[config.mk]
export PLATFORM = asap7
export DESIGN_NAME = tim_apb_ctrl
export DESIGN_NICKNAME = d
export VERILOG_FILES = /design/src/rtl/tim_apb_ctrl.sv
export SDC_FILE = /design/constraint.sdc
export NUM_CORES = 1
export LEC_CHECK = 0
export BUFFER_PORTS_ARGS = -buffer_cell BUFx2_ASAP7_75t_R
export CORE_UTILIZATION = 40
export CORNER = WC
export CTS_BUF_LIST = BUFx16f_ASAP7_75t_R
export DETAILED_ROUTE_END_ITERATION = 16
export PLACE_DENSITY = 0.82
export SYNTH_ARGS = -nofsm -noshare
export SYNTH_HDL_FRONTEND = slang
export SYNTH_SLANG_ARGS = --single-unit
export TNS_END_PERCENT = 100
[constraint.sdc]
# times in ps, capacitances in fF
create_clock -name sys_clk -period 330 [get_ports sys_clk]
set_clock_uncertainty 5 [all_clocks]
set_input_delay 66 -clock sys_clk [delete_from_list [all_inputs] [get_ports sys_clk]]
set_output_delay 66 -clock sys_clk [all_outputs]
set_load 1 [all_outputs]
[src/rtl/tim_apb_ctrl.sv]
// APB slave transfer controller for the timer register bank: turns APB transfers into single-cycle rd_en/wr_en strobes.
// Optional byte-strobe support (tim_pstrb, read-modify-write on partial strobes) is enabled by TIM_APB_PSTRB_EN.
module tim_apb_ctrl #(
  parameter int unsigned WAIT_CYCLES = 0,
  parameter logic [11:0] ADDR_MAX    = 12'h01C
) (
  input  logic        sys_clk,
  input  logic        sys_rst,
  input  logic        tim_psel,
  input  logic        tim_penable,
  input  logic        tim_pwrite,
  input  logic [11:0] tim_paddr,
  input  logic [31:0] tim_pwdata,
`ifdef TIM_APB_PSTRB_EN
  input  logic [3:0]  tim_pstrb,
`endif
  output logic        tim_pready,
  output logic        tim_pslverr,
  output logic [31:0] tim_prdata,
  output logic        rd_en,
  output logic        wr_en,
  output logic [11:0] reg_paddr,
  output logic [31:0] reg_wdata,
  input  logic [31:0] reg_rdata
);

  typedef enum logic [1:0] {IDLE, WAIT, DONE} state_t;

  // Last counter value before DONE; unused when there are no wait states.
  localparam logic [3:0] CNT_LAST = 4'((WAIT_CYCLES == 0) ? 0 : WAIT_CYCLES - 1);

  state_t      state, state_d;
  logic [3:0]  cnt, cnt_d;
  logic        ld;
  logic [11:0] paddr_q;
  logic [31:0] wdata_q;
  logic        write_q;
  logic        err_q;
  logic        setup;
  logic        fire;
  logic        ok;
`ifdef TIM_APB_PSTRB_EN
  logic [3:0]  strb_q;
  logic        rmw;
  logic [31:0] merged;
`endif

  assign setup = tim_psel & ~tim_penable;

  always_ff @(posedge sys_clk) begin
    if (sys_rst) begin
      state   <= IDLE;
      cnt     <= '0;
      paddr_q <= '0;
      wdata_q <= '0;
      write_q <= 1'b0;
      err_q   <= 1'b0;
`ifdef TIM_APB_PSTRB_EN
      strb_q  <= '0;
`endif
    end else begin
      state <= state_d;
      cnt   <= cnt_d;
      if (ld) begin
        paddr_q <= tim_paddr;
        wdata_q <= tim_pwdata;
        write_q <= tim_pwrite;
        err_q   <= (tim_paddr[1:0] != 2'b00) | (tim_paddr > ADDR_MAX);
`ifdef TIM_APB_PSTRB_EN
        strb_q  <= tim_pstrb;
`endif
      end
    end
  end

  // Access phase seen in IDLE (no preceding setup) is ignored.
  always_comb begin
    state_d = state;
    cnt_d   = cnt;
    ld      = 1'b0;
    case (state)
      IDLE: begin
        if (setup) begin
          ld      = 1'b1;
          cnt_d   = '0;
          state_d = (WAIT_CYCLES > 0) ? WAIT : DONE;
        end
      end
      WAIT: begin
        if (!tim_psel)             state_d = IDLE;
        else if (cnt == CNT_LAST)  state_d = DONE;
        else                       cnt_d   = cnt + 4'd1;
      end
      DONE:    state_d = IDLE;
      default: state_d = IDLE;
    endcase
  end

  always_comb begin
    fire        = (state == DONE) & tim_psel & tim_penable & ~sys_rst;
    ok          = fire & ~err_q;
    tim_pready  = fire;
    tim_pslverr = fire & err_q;
    tim_prdata  = (ok & ~write_q) ? reg_rdata : 32'h0;
    reg_paddr   = sys_rst ? 12'h0 : paddr_q;
`ifdef TIM_APB_PSTRB_EN
    // Partial strobes merge unselected bytes from the current register value.
    rmw    = ok & write_q & ~(&strb_q) & (|strb_q);
    merged = '0;
    for (int i = 0; i < 4; i++)
      merged[8*i +: 8] = strb_q[i] ? wdata_q[8*i +: 8] : reg_rdata[8*i +: 8];
    rd_en     = (ok & ~write_q) | rmw;
    wr_en     = ok & write_q & (|strb_q);
    reg_wdata = sys_rst ? 32'h0 : (rmw ? merged : wdata_q);
`else
    rd_en     = ok & ~write_q;
    wr_en     = ok & write_q;
    reg_wdata = sys_rst ? 32'h0 : wdata_q;
`endif
  end

endmodule
# Yosys cells after proc, flatten, opt, wreduce, memory -nomap -nowiden
# Index checks and enable logic that the tools add are counted.
# W data, S select, Z words.
# op_classes
add_sub_neg	1
n_lt_le_gt_ge	1
eq_ne	6
n_mux	13
n_bitwise	13
n_reduce_logical	6
# op_table
cell	count
$mux W32	2
$gt A12 B5 Y1 const B	1
$mux W12	1
$mux W4	3
$and A1 B1 Y1	8
$pmux W4 S2	1
$mux W2	3
$ne A2 B2 Y1 const B	3
$add A4 B1 Y4 const B	1
$logic_not A4 Y1	1
$not A1 Y1	4
$pmux W2 S2	1
$reduce_and A4 Y1	1
$reduce_bool A2 Y1	2
$ne A3 B3 Y1 const B	1
$eq A2 B1 Y1 const B	1
$eq A2 B2 Y1 const B	1
$logic_not A2 Y1	1
$mux W1	2
$reduce_and A2 Y1	1
$or A1 B1 Y1	1
# word_totals
regBits	52
output_inout_bits	80
elab_cells	46

# Logic depth before layout (Yosys ltp)
# Gate-level depths: netlist of the first run.
# logic_depth
depth_word	7
ltp_mapped	6
mapped_depth_nobuf	3

# Worst setup path before layout of the first run
# No wires, ideal clock.
# synth_path
kind	flip-flop to output port
startpoint	register state[1]
endpoint	output port tim_prdata[10]
t_arrival_ps	269.4
slack_ps	-10.4
path_stages_with_launch	5
n_path_buf	1
cell_sequence	DFFHQNx1 -> NOR2x2 -> AND5x2 -> BUFx6f -> AND2x4
# synth_via
elab_chain_len	7
# synth_rtl
item	line	rtl
start, declared	32	state_t state, state_d;
start signal, assigned	62	state <= state_d;
$eq A2 B2 Y1	100	fire = (state == DONE) & tim_psel & tim_penable & ~sys_rst;
$and A1 B1 Y1 (3 in a row)	100	
$and A1 B1 Y1	101	ok = fire & ~err_q;
$and A1 B1 Y1	104	tim_prdata = (ok & ~write_q) ? reg_rdata : 32'h0;
$mux W32	104	
end, declared	19	output logic [31:0] tim_prdata,
# No other way between the ends.

# Worst setup path in the final report of the first run
# layout_path
startpoint	register state[1]
endpoint	output port tim_prdata[2]
# The elaborated chain is that of the path after synthesis.

==> results of run 1 <==
## power breakdown
group	switching [mW]	internal (mW)	total (mW)
logic	0.0234	0.0341	0.0583
registers	0.00438	0.148	0.152
clock network	0.0518	0.0849	0.137
## worst max-delay path by stage
stage               startpoint             end  slack [ps]  cells after the start
finish                state[1]   tim_prdata[2]         -76                      5
global route          state[1]  tim_prdata[31]         -85                      5
CTS                   state[1]  tim_prdata[17]         -79                      5
detailed placement     sys_rst    reg_wdata[3]         -35                      4
global placement       sys_rst    reg_wdata[8]         -29                      4
floorplan             state[1]  tim_prdata[10]          -8                      4
## layout make-up
| class | instances | area share, % |
|---|---|---|
| repair buffers | 198 | 33.9 |
| clock inverters | 3 | 0.445 |
| inverters | 6 | 0.528 |
| multi-input cells | 136 | 32.3 |
| clock buffers | 5 | 3.06 |
| well taps | 66 | 3.67 |
| flip-flops and latches | 47 | 26.1 |
## sequential cells by signal (all words and copies together) (netlist names)
| signal | cells |
|---|---|
| write_q | 1 |
| wdata_q | 32 |
| paddr_q | 12 |
| err_q | 1 |
| state | 1 |
## stage by stage
step / total power [mW] / utilization [%] / std cells
3_3_place_gp: 0.210 / 58.4 / 445
5_1_grt: 0.356 / 65.7 / 461
3_5_place_dp: 0.211 / 58.4 / 445
2_1_floorplan: 0.186 / - / 210
4_1_cts: 0.348 / 64.6 / 456
6_report: 0.347 / 65.7 / 461
## what timing repair did
item,CTS,global route
pin swaps,26,13
gates cloned,2,3
setup buffers,1,2
setup endpoints to repair,67,111
hold buffers,0,0
resized for setup,81,15
## critical path, stage by stage, from the launching register on
cell	delay, ps
DFFHQNx1	90
NOR2x2	25
AND5x2	68
BUFx6f	43
AND2x4	31
BUFx6f	22
## cell families after synthesis
group           Yosys count  synth area share, %
simple gates             89                 29.9
compound gates           47                 20.6
buf+inv                  27                 7.58
flops                    47                 41.9
## metal layers
layer | share of wire (%) | GRT usage, % | vias up
M7 | 0 | 0 | -
M6 | 0 | 0 | 0
M5 | 6.3 | 3.62 | 0
M4 | 15 | 5.09 | 60
M3 | 40 | 15.3 | 221
M2 | 38 | 19.1 | 1400
M1 | - | - | 1078
## placed cells by master, fill, tap and decap left out, types with 2 or more instances in the layout
master    instances
AND2x4           32
AND3x1            2
OR3x1             2
AND2x2            2
OA211x2           2
DFFHQNx1         47
NOR2x1           44
AND3x4            2
OA22x2           44
BUFx6f           41
BUFx2           147
INVx1             5
BUFx4f            2
INVx2             2
BUFx16f           5
BUFx3             7
OR4x1             3
==> out/results.tsv, run 1 <==
stage	metric	value	unit
clocking	root buf cell	BUFx16f	
worst_setup_path	CP required	259	ps
route	drt first-iter violations	37	
worst_hold_path	worst hold start	tim_pwdata[8]	
timing	final worst setup slack	-76.0	ps
synthesis	Synth area leader	DFFHQNx1	
timing	minimum clock period	406	ps
route	Vias	2759	
place	Place WS	-35.0	ps
timing	final hold viol count	0	
synthesis	Synth cell types	18	
clocking	CTS Buf Count	5	
clocking	CTS tree	done	
synthesis	leading cell type by number of instances after synthesis	DFFHQNx1	
timing	Setup TNS Final	-2601	ps
pwr	P_leak	972	nW
floorplanning	Initial Util	40.9	%
synthesis	Synth Flop Type	DFFHQNx1	
route	M3 routed WL	358	um
floorplanning	Chip Height	11.0	um
clocking	Clk pin slew, worst setup/hold paths	18	ps
worst_setup_path	Critical R2R Launch	state[1]	
synthesis	Synth Cell Area	32.7	um2
clocking	clk sinks	47	
synthesis	Yosys reg bits	47	
layout	Final Net Count	475	
worst_setup_path	setup slack, reg-to-reg	14	ps
route	DR DRC count	0	
place	IO buf count	160	
route	drt total wl	891	um
worst_setup_path	CP startpoint kind	flop	
worst_setup_path	Reg-to-Reg End	err_q	
worst_setup_path	CP Class	flop to output port	
clocking	worst-skew pair later-pin latency	55	ps
route	Final ANT Viol Nets	0	
pwr	pwr dens	6620	nW/um2
pwr	maximum vdd drop	0.00330	V
floorplanning	Die Span X	11.0	um
worst_setup_path	Critical Path Fanout Max	8	
global_routing	GRT Resource Usage Total	8.69	%
synthesis	Cells after Synth	210	
flow_run	max_cap viols	0	
floorplanning	full die area	122	um2
layout	ANT cells	0	
global_routing	vias in the first global route	2736	
timing	fin. max-slew vios	0	
synthesis	Yosys warnings	1	
worst_hold_path	Hold Path Class	input port to flop	
route	Initial DRT Pass Iterations	2	
place	cell area after placement	46.6	um2
global_routing	GRT overflow	0	
synthesis	Synth area leaders	DFFHQNx1 42%, OA22x2 20%, AND2x4 13%	
worst_setup_path	crit path capture type	output port	
layout	Design Area, Final	52.5	um2
clocking	H-tree depth	2	
synthesis	register area share after synthesis	41.9	%
layout	Area Growth Syn to Fin	60.5	%
timing	RSZ-0062 raised after global routing	true	
route	M4 WL	137	um
timing	Worst Tran Pin Value	106	ps
global_routing	first-pass GRT wire length	1370	um
floorplanning	core footprint	79.9	um2
layout	FF/Latch Area	13.7	um2
timing	fmax	2.46	GHz
clocking	clock buffer depth	2	
place	GPL Wtd Cong	0.546	
layout	fillers	375	
synthesis	Avg Inst Size Synth	0.156	um2
synthesis	Synth top area share	41.9	%
global_routing	largest net degree at the start of global routing	33	
floorplanning	IO Pins	161	
worst_setup_path	Worst EP arrival	335	ps
timing	final setup violation count	36	
synthesis	ys async rst share	0	%
layout	share of cells above drive strength 1	73.7	%
worst_setup_path	R2R cell count	5	
floorplanning	Rows	33	
route	DR vias/cell	5.98	
route	M2 Routed Length	339	um
timing	max_slew headroom	66.9	%
synthesis	synth cell count leaders	47 x DFFHQNx1, 44 x NOR2x1, 44 x OA22x2	
timing	final worst-path cycle share	123	%
timing	Fin Hold WS	42.8	ps
place	HPWL after DPL	685	um
synthesis	Post-Syn Nets	291	
outcome	outcome	complete, but fails checks	
worst_hold_path	Worst Hold End	wdata_q[8]	
outcome	failing checks	negative setup slack	
layout	multi-input logic area	16.9	um2
route	routed len/inst	1.93	um
worst_hold_path	Hold Path Cell Cnt	2	
(Power assumes the default switching activity.)
==> run 2: changes to the inputs <==
PLACE_DENSITY = 0.78   (was 0.82)
==> run 2 against run 1 <==
  * The run still ends with negative setup slack unresolved
  * Maximum frequency shrank 1.8%
  * Flip-flop and latch count is the same
  * Count of clock-buffer cells in the layout unchanged
  * Non-clock buffer count is 9 lower
  * Critical path type unchanged
  * Critical endpoint is now tim_prdata[31]
==> out/results.tsv, run 2 (same netlist as run 1, synthesis figures left out) <==
stage	metric	value	unit
place	cell area after placement	46.2	um2
timing	final hold viol count	0	
layout	Design Area, Final	51.7	um2
floorplanning	Initial Util	40.9	%
pwr	maximum vdd drop	0.00286	V
outcome	outcome	complete, but fails checks	
layout	Largest regs	wdata_q (32), paddr_q (12)	
worst_setup_path	Worst EP arrival	343	ps
timing	fmax	2.42	GHz
clocking	CTS Buf Count	5	
place	GPL Wtd Cong	0.539	
worst_setup_path	CP required	259	ps
layout	post-route insts no fill	452	
layout	FF/Latch Area	13.7	um2
clocking	clk sinks	47	
timing	minimum clock period	414	ps
worst_setup_path	Max stage delay on crit path	92	ps
floorplanning	Die Span X	11.0	um
pwr	P_leak	945	nW
worst_setup_path	CP Class	flop to output port	
clocking	H-tree depth	2	
layout	multi-input logic area	16.6	um2
pwr	Comb pwr share	16.7	%
timing	Setup TNS Final	-2570	ps
timing	final worst setup slack	-83.5	ps
layout	max reg flops	32	
clocking	hold_buf cts	0	
pwr	Psw	0.0790	mW
route	drt total wl	856	um
worst_setup_path	cells along the critical path	NOR2x2 > AND5x2 > BUFx6f > BUFx12f > AND2x2 > BUFx3	
floorplanning	IO Pins	161	
floorplanning	core footprint	79.9	um2
layout	most frequent cells in the layout	137 x BUFx2, 47 x DFFHQNx1, 44 x NOR2x1, 44 x OA22x2, 35 x BUFx6f	
worst_setup_path	CP startpoint kind	flop	
floorplanning	full die area	122	um2
clocking	worst-skew pair later-pin latency	55	ps
place	placed cells	438	
route	drt first-iter violations	27	
pwr	Flop pwr share	43.9	%
timing	fin. max-slew vios	0	
timing	Fin Hold WS	42.2	ps
layout	ANT cells	0	
route	DR DRC count	0	
worst_hold_path	Hold Path Class	input port to flop	
route	Initial DRT Pass Iterations	2	
pwr	Int Pwr	0.267	mW
layout	commonest non-fill, non-tap cell in the layout	BUFx2	
timing	Worst Tran Pin Value	64.9	ps
clocking	root buf cell	BUFx16f	
layout	share of cells above drive strength 1	72.8	%
pwr	pwr dens	6700	nW/um2
layout	fillers	393	
pwr	switching share of power	22.8	%
global_routing	GRT overflow	0	
clocking	Clk pin slew, worst setup/hold paths	18	ps
timing	final worst-path cycle share	125	%
route	Vias	2640	
global_routing	largest net degree at the start of global routing	30	
layout	Area Growth Syn to Fin	58.2	%
layout	Biggest register	wdata_q	
timing	final setup violation count	35	
place	HPWL after DPL	644	um
place	Place WS	-27.5	ps
global_routing	GRT Resource Usage Total	8.12	%
timing	max_slew headroom	79.7	%
global_routing	first-pass GRT wire length	1280	um
route	routed len/inst	1.89	um
clocking	clock buffer depth	2	
layout	Final Net Count	466	
floorplanning	Rows	33	
flow_run	max_cap viols	0	
route	Final ANT Viol Nets	0	
pwr	clock share of power	39.4	%
worst_setup_path	Crit-path slowest cell	DFFHQNx1	
global_routing	vias in the first global route	2623	
floorplanning	Chip Height	11.0	um
outcome	failing checks	negative setup slack	
place	IO buf count	160	
timing	RSZ-0062 raised after global routing	true	
clocking	CTS tree	done	
route	DR vias/cell	5.84	
worst_setup_path	Critical Path Fanout Max	9	
worst_setup_path	crit path capture type	output port	
==> run 2: cell count changes in the layout (fill, tap and decap cells not counted) <==
cell	before	now
BUFx3	7	10
AND3x4	2	1
AND2x2	2	5
INVx3	1	0
BUFx12f	1	4
AND3x1	2	3
INVx6	0	1
BUFx2	147	137
BUFx6f	41	35
INVx5	1	0
AND2x4	32	29
INVx2	2	3
BUFx4	0	1
==> run 2: power by group through the flow <==
stage / clock network (mW) / logic [mW] / registers [mW]
after floorplan: 0 / 0.0302 / 0.155
after global placement: 0 / 0.0541 / 0.156
after detailed placement: 0 / 0.0545 / 0.156
after CTS: 0.138 / 0.0569 / 0.152
after global routing: 0.142 / 0.0606 / 0.153
final: 0.137 / 0.0577 / 0.152
==> run 2: repair_timing <==
action	4_1_cts	5_1_grt
pin swaps	7	4
setup buffers	0	2
cloned	1	4
gates resized for setup	74	11
endpoints found under the setup margin	73	94
==> run 2: area by class of cell <==
class / instances / share of cell area [%]
repair buffers: 189 / 33.5
multi-input cells: 136 / 32.2
flip-flops and latches: 47 / 26.5
well taps: 66 / 3.72
clock buffers: 5 / 3.10
inverters: 6 / 0.536
clock inverters: 3 / 0.451
==> run 2: per-layer routing <==
metal / global-route usage [%] / vias up / routed length [um] / part of all wire [%]
M1: - / 1060 / - / -
M2: 18.0 / 1303 / 341 / 40
M3: 13.5 / 226 / 331 / 39
M4: 5.98 / 51 / 142 / 17
M5: 2.83 / 0 / 40 / 4.7
M6: 0 / 0 / 0 / 0
M7: 0 / - / 0 / 0
==> run 2: critical path: cells and delay by family (launching register included) <==
family	cells	cell delay (ps)
buffers and inverters	3	84
and+or+nand+nor	3	109
DFF	1	92
==> run 2: final timing paths <==
| path | start | end | slack [ps] | cells past startpoint |
|---|---|---|---|---|
| max | state[1] | tim_prdata[31] | -84 | 6 |
| min | tim_pwdata[18] | wdata_q[18] | 42 | 2 |
| max reg2reg | state[1] | wdata_q[26] | 13 | 5 |
| min reg2reg | wdata_q[6] | wdata_q[6] | 106 | 2 |
==> run 2: per-stage QoR <==
stage,utilization (%),power [mW]
finish,64.8,0.346
global route,64.8,0.355
CTS,63.9,0.347
detailed placement,57.8,0.210
global placement,57.8,0.210
floorplan,-,0.186
==> run 3: changes to the inputs <==
BUFFER_PORTS_ARGS = -buffer_cell BUFx4_ASAP7_75t_R   (was -buffer_cell BUFx2_ASAP7_75t_R)
==> run 3 against run 2 <==
  * The flow still finishes with violations (negative setup slack)
  * Via count increased by 2.4%
  * Count of clock-buffer cells in the layout unchanged
  * Combinational power increased by 20%
  * Sequential share of layout area decreased by 1.9 points
  * Register-to-register slack improved by 3 ps
  * Utilization increased by 5.0 points
  * Setup slack improved by 9.9 ps
  * Clock power decreased by 4%
  * Routed wire length increased by 2.2%
  * First-iteration DRC count increased by 7.4%
  * Maximum frequency increased by 2.5%
  * Power increased by 1.8%
  * Critical path type unchanged
  * Largest cell class unchanged
  * Highest routed layer unchanged
==> out/results.tsv, run 3 (same netlist as run 1, synthesis figures left out) <==
stage	metric	value	unit
outcome	outcome	complete, but fails checks	
outcome	failing checks	negative setup slack	
route	Vias	2704	
floorplanning	Initial Util	40.9	%
layout	max reg flops	32	
floorplanning	Chip Height	11.0	um
worst_setup_path	Crit path top cell by count	BUFx6f	
timing	RSZ-0062 raised after global routing	true	
route	Initial DRT Pass Iterations	3	
worst_setup_path	setup slack, reg-to-reg	16	ps
worst_setup_path	cells along the critical path	NOR2x2 > AND5x2 > BUFx6f > AND2x4 > BUFx6f	
clocking	Clk pin slew, worst setup/hold paths	16	ps
timing	final hold viol count	0	
floorplanning	full die area	122	um2
route	drt first-iter violations	29	
worst_setup_path	worst setup path startpoint	state[1]	
floorplanning	Rows	33	
timing	final worst setup slack	-73.6	ps
global_routing	vias in the first global route	2703	
place	Place WS	-44.6	ps
route	M4 WL	133	um
clocking	worst-skew pair later-pin latency	55	ps
timing	minimum clock period	404	ps
clocking	clk sinks	47	
timing	final worst-path cycle share	122	%
timing	Fin Hold WS	55.1	ps
worst_setup_path	Max stage delay on crit path	89	ps
worst_setup_path	Worst EP arrival	333	ps
worst_hold_path	worst hold start	tim_pwdata[16]	
global_routing	first-pass GRT wire length	1350	um
timing	max_slew headroom	81.3	%
timing	fmax	2.48	GHz
global_routing	GRT Resource Usage Total	8.70	%
layout	Largest regs	wdata_q (32), paddr_q (12)	
route	Final ANT Viol Nets	0	
timing	Worst Tran Pin Value	59.8	ps
layout	most frequent cells in the layout	125 x BUFx4, 47 x DFFHQNx1, 45 x BUFx6f, 44 x NOR2x1, 44 x OA22x2	
place	HPWL after DPL	666	um
route	drt total wl	875	um
worst_setup_path	CP startpoint kind	flop	
floorplanning	Die Span X	11.0	um
flow_run	max_cap viols	0	
layout	Area Growth Syn to Fin	70.4	%
route	DR DRC count	0	
worst_setup_path	CP Class	flop to output port	
worst_setup_path	CP required	259	ps
route	M3 routed WL	362	um
worst_hold_path	Hold Path Class	input port to flop	
layout	post-route insts no fill	453	
global_routing	largest net degree at the start of global routing	37	
layout	share of cells above drive strength 1	72.4	%
clocking	clock buffer depth	2	
worst_setup_path	Critical Path Fanout Max	7	
clocking	H-tree depth	2	
clocking	root buf cell	BUFx16f	
layout	Biggest register	wdata_q	
clocking	CTS tree	done	
place	GPL Wtd Cong	0.532	
route	routed len/inst	1.93	um
floorplanning	core footprint	79.9	um2
global_routing	GRT overflow	0	
layout	ANT cells	0	
timing	final setup violation count	36	
clocking	CTS Buf Count	5	
route	M2 Routed Length	339	um
pwr	maximum vdd drop	0.00270	V
place	placed cells	438	
timing	fin. max-slew vios	0	
layout	commonest non-fill, non-tap cell in the layout	BUFx4	
worst_setup_path	crit path capture type	output port	
pwr	P_leak	1090	nW
floorplanning	IO Pins	161	
worst_setup_path	Crit-path slowest cell	DFFHQNx1	
route	DR vias/cell	5.97	
place	IO buf count	160	
worst_setup_path	Critical R2R Launch	state[1]	
layout	Final Net Count	467	
pwr	pwr dens	6330	nW/um2
[run 3: changes by cell type in the layout (fill, tap and decap cells not counted), sizes merged]
| cell | before | now |
|---|---|---|
| BUF | 194 | 195 |
[run 3: metrics by stage]
step / total power, mW / cell area (um2) / utilization (%) / setup TNS, ps
detailed placement: 0.221 / 50.8 / 63.6 / -3075
CTS: 0.353 / 55.0 / 68.8 / -2527
global route: 0.362 / 55.7 / 69.8 / -2908
finish: 0.353 / 55.7 / 69.8 / -2479
global placement: 0.221 / 50.8 / 63.6 / -2967
floorplan: 0.186 / 32.7 / - / -168
[run 3: worst max-delay path, delay by kind of cell, from the launching register on]
| family | cells | cell delay, ps |
|---|---|---|
| buf+inv | 2 | 65 |
| flops | 1 | 89 |
| simple gates | 3 | 122 |
[run 3: metal layers]
layer  track usage [%]  up-vias  share of wire, %
M7                   0        -                 0
M6                   0        0                 0
M5                2.97        0               4.6
M4                5.81       57                15
M3                15.0      209                41
M2                19.3     1376                39
M1                   -     1062                 -
[run 3: what timing repair did]
action | 4_1_cts | 5_1_grt
setup endpoints to repair | 79 | 84
pin swaps | 35 | 8
cloned | 2 | 3
hold buffers | 0 | 0
setup buffers | 0 | 2
gates resized for setup | 94 | 10
[run 3: final cells by class]
| type | instances | area, um2 |
|---|---|---|
| clock buffer | 5 | 1.60 |
| clock inverter | 3 | 0.146 |
| fill | 386 | 24.1 |
| inverter | 6 | 0.277 |
| multi-input combinational | 136 | 16.8 |
| sequential | 47 | 13.7 |
| tap | 66 | 1.92 |
| timing repair buffer | 190 | 21.3 |
[run 3: worst paths after layout]
kind / end / cells past startpoint
min reg2reg: paddr_q[2] / 2
max: tim_prdata[26] / 5
min: wdata_q[16] / 2
max reg2reg: wdata_q[0] / 5
[run 3: where the power goes]
part	total (mW)	internal (mW)	switching [mW]
registers	0.152	0.148	0.00444
clock network	0.131	0.0831	0.0481
logic	0.0692	0.0452	0.0230
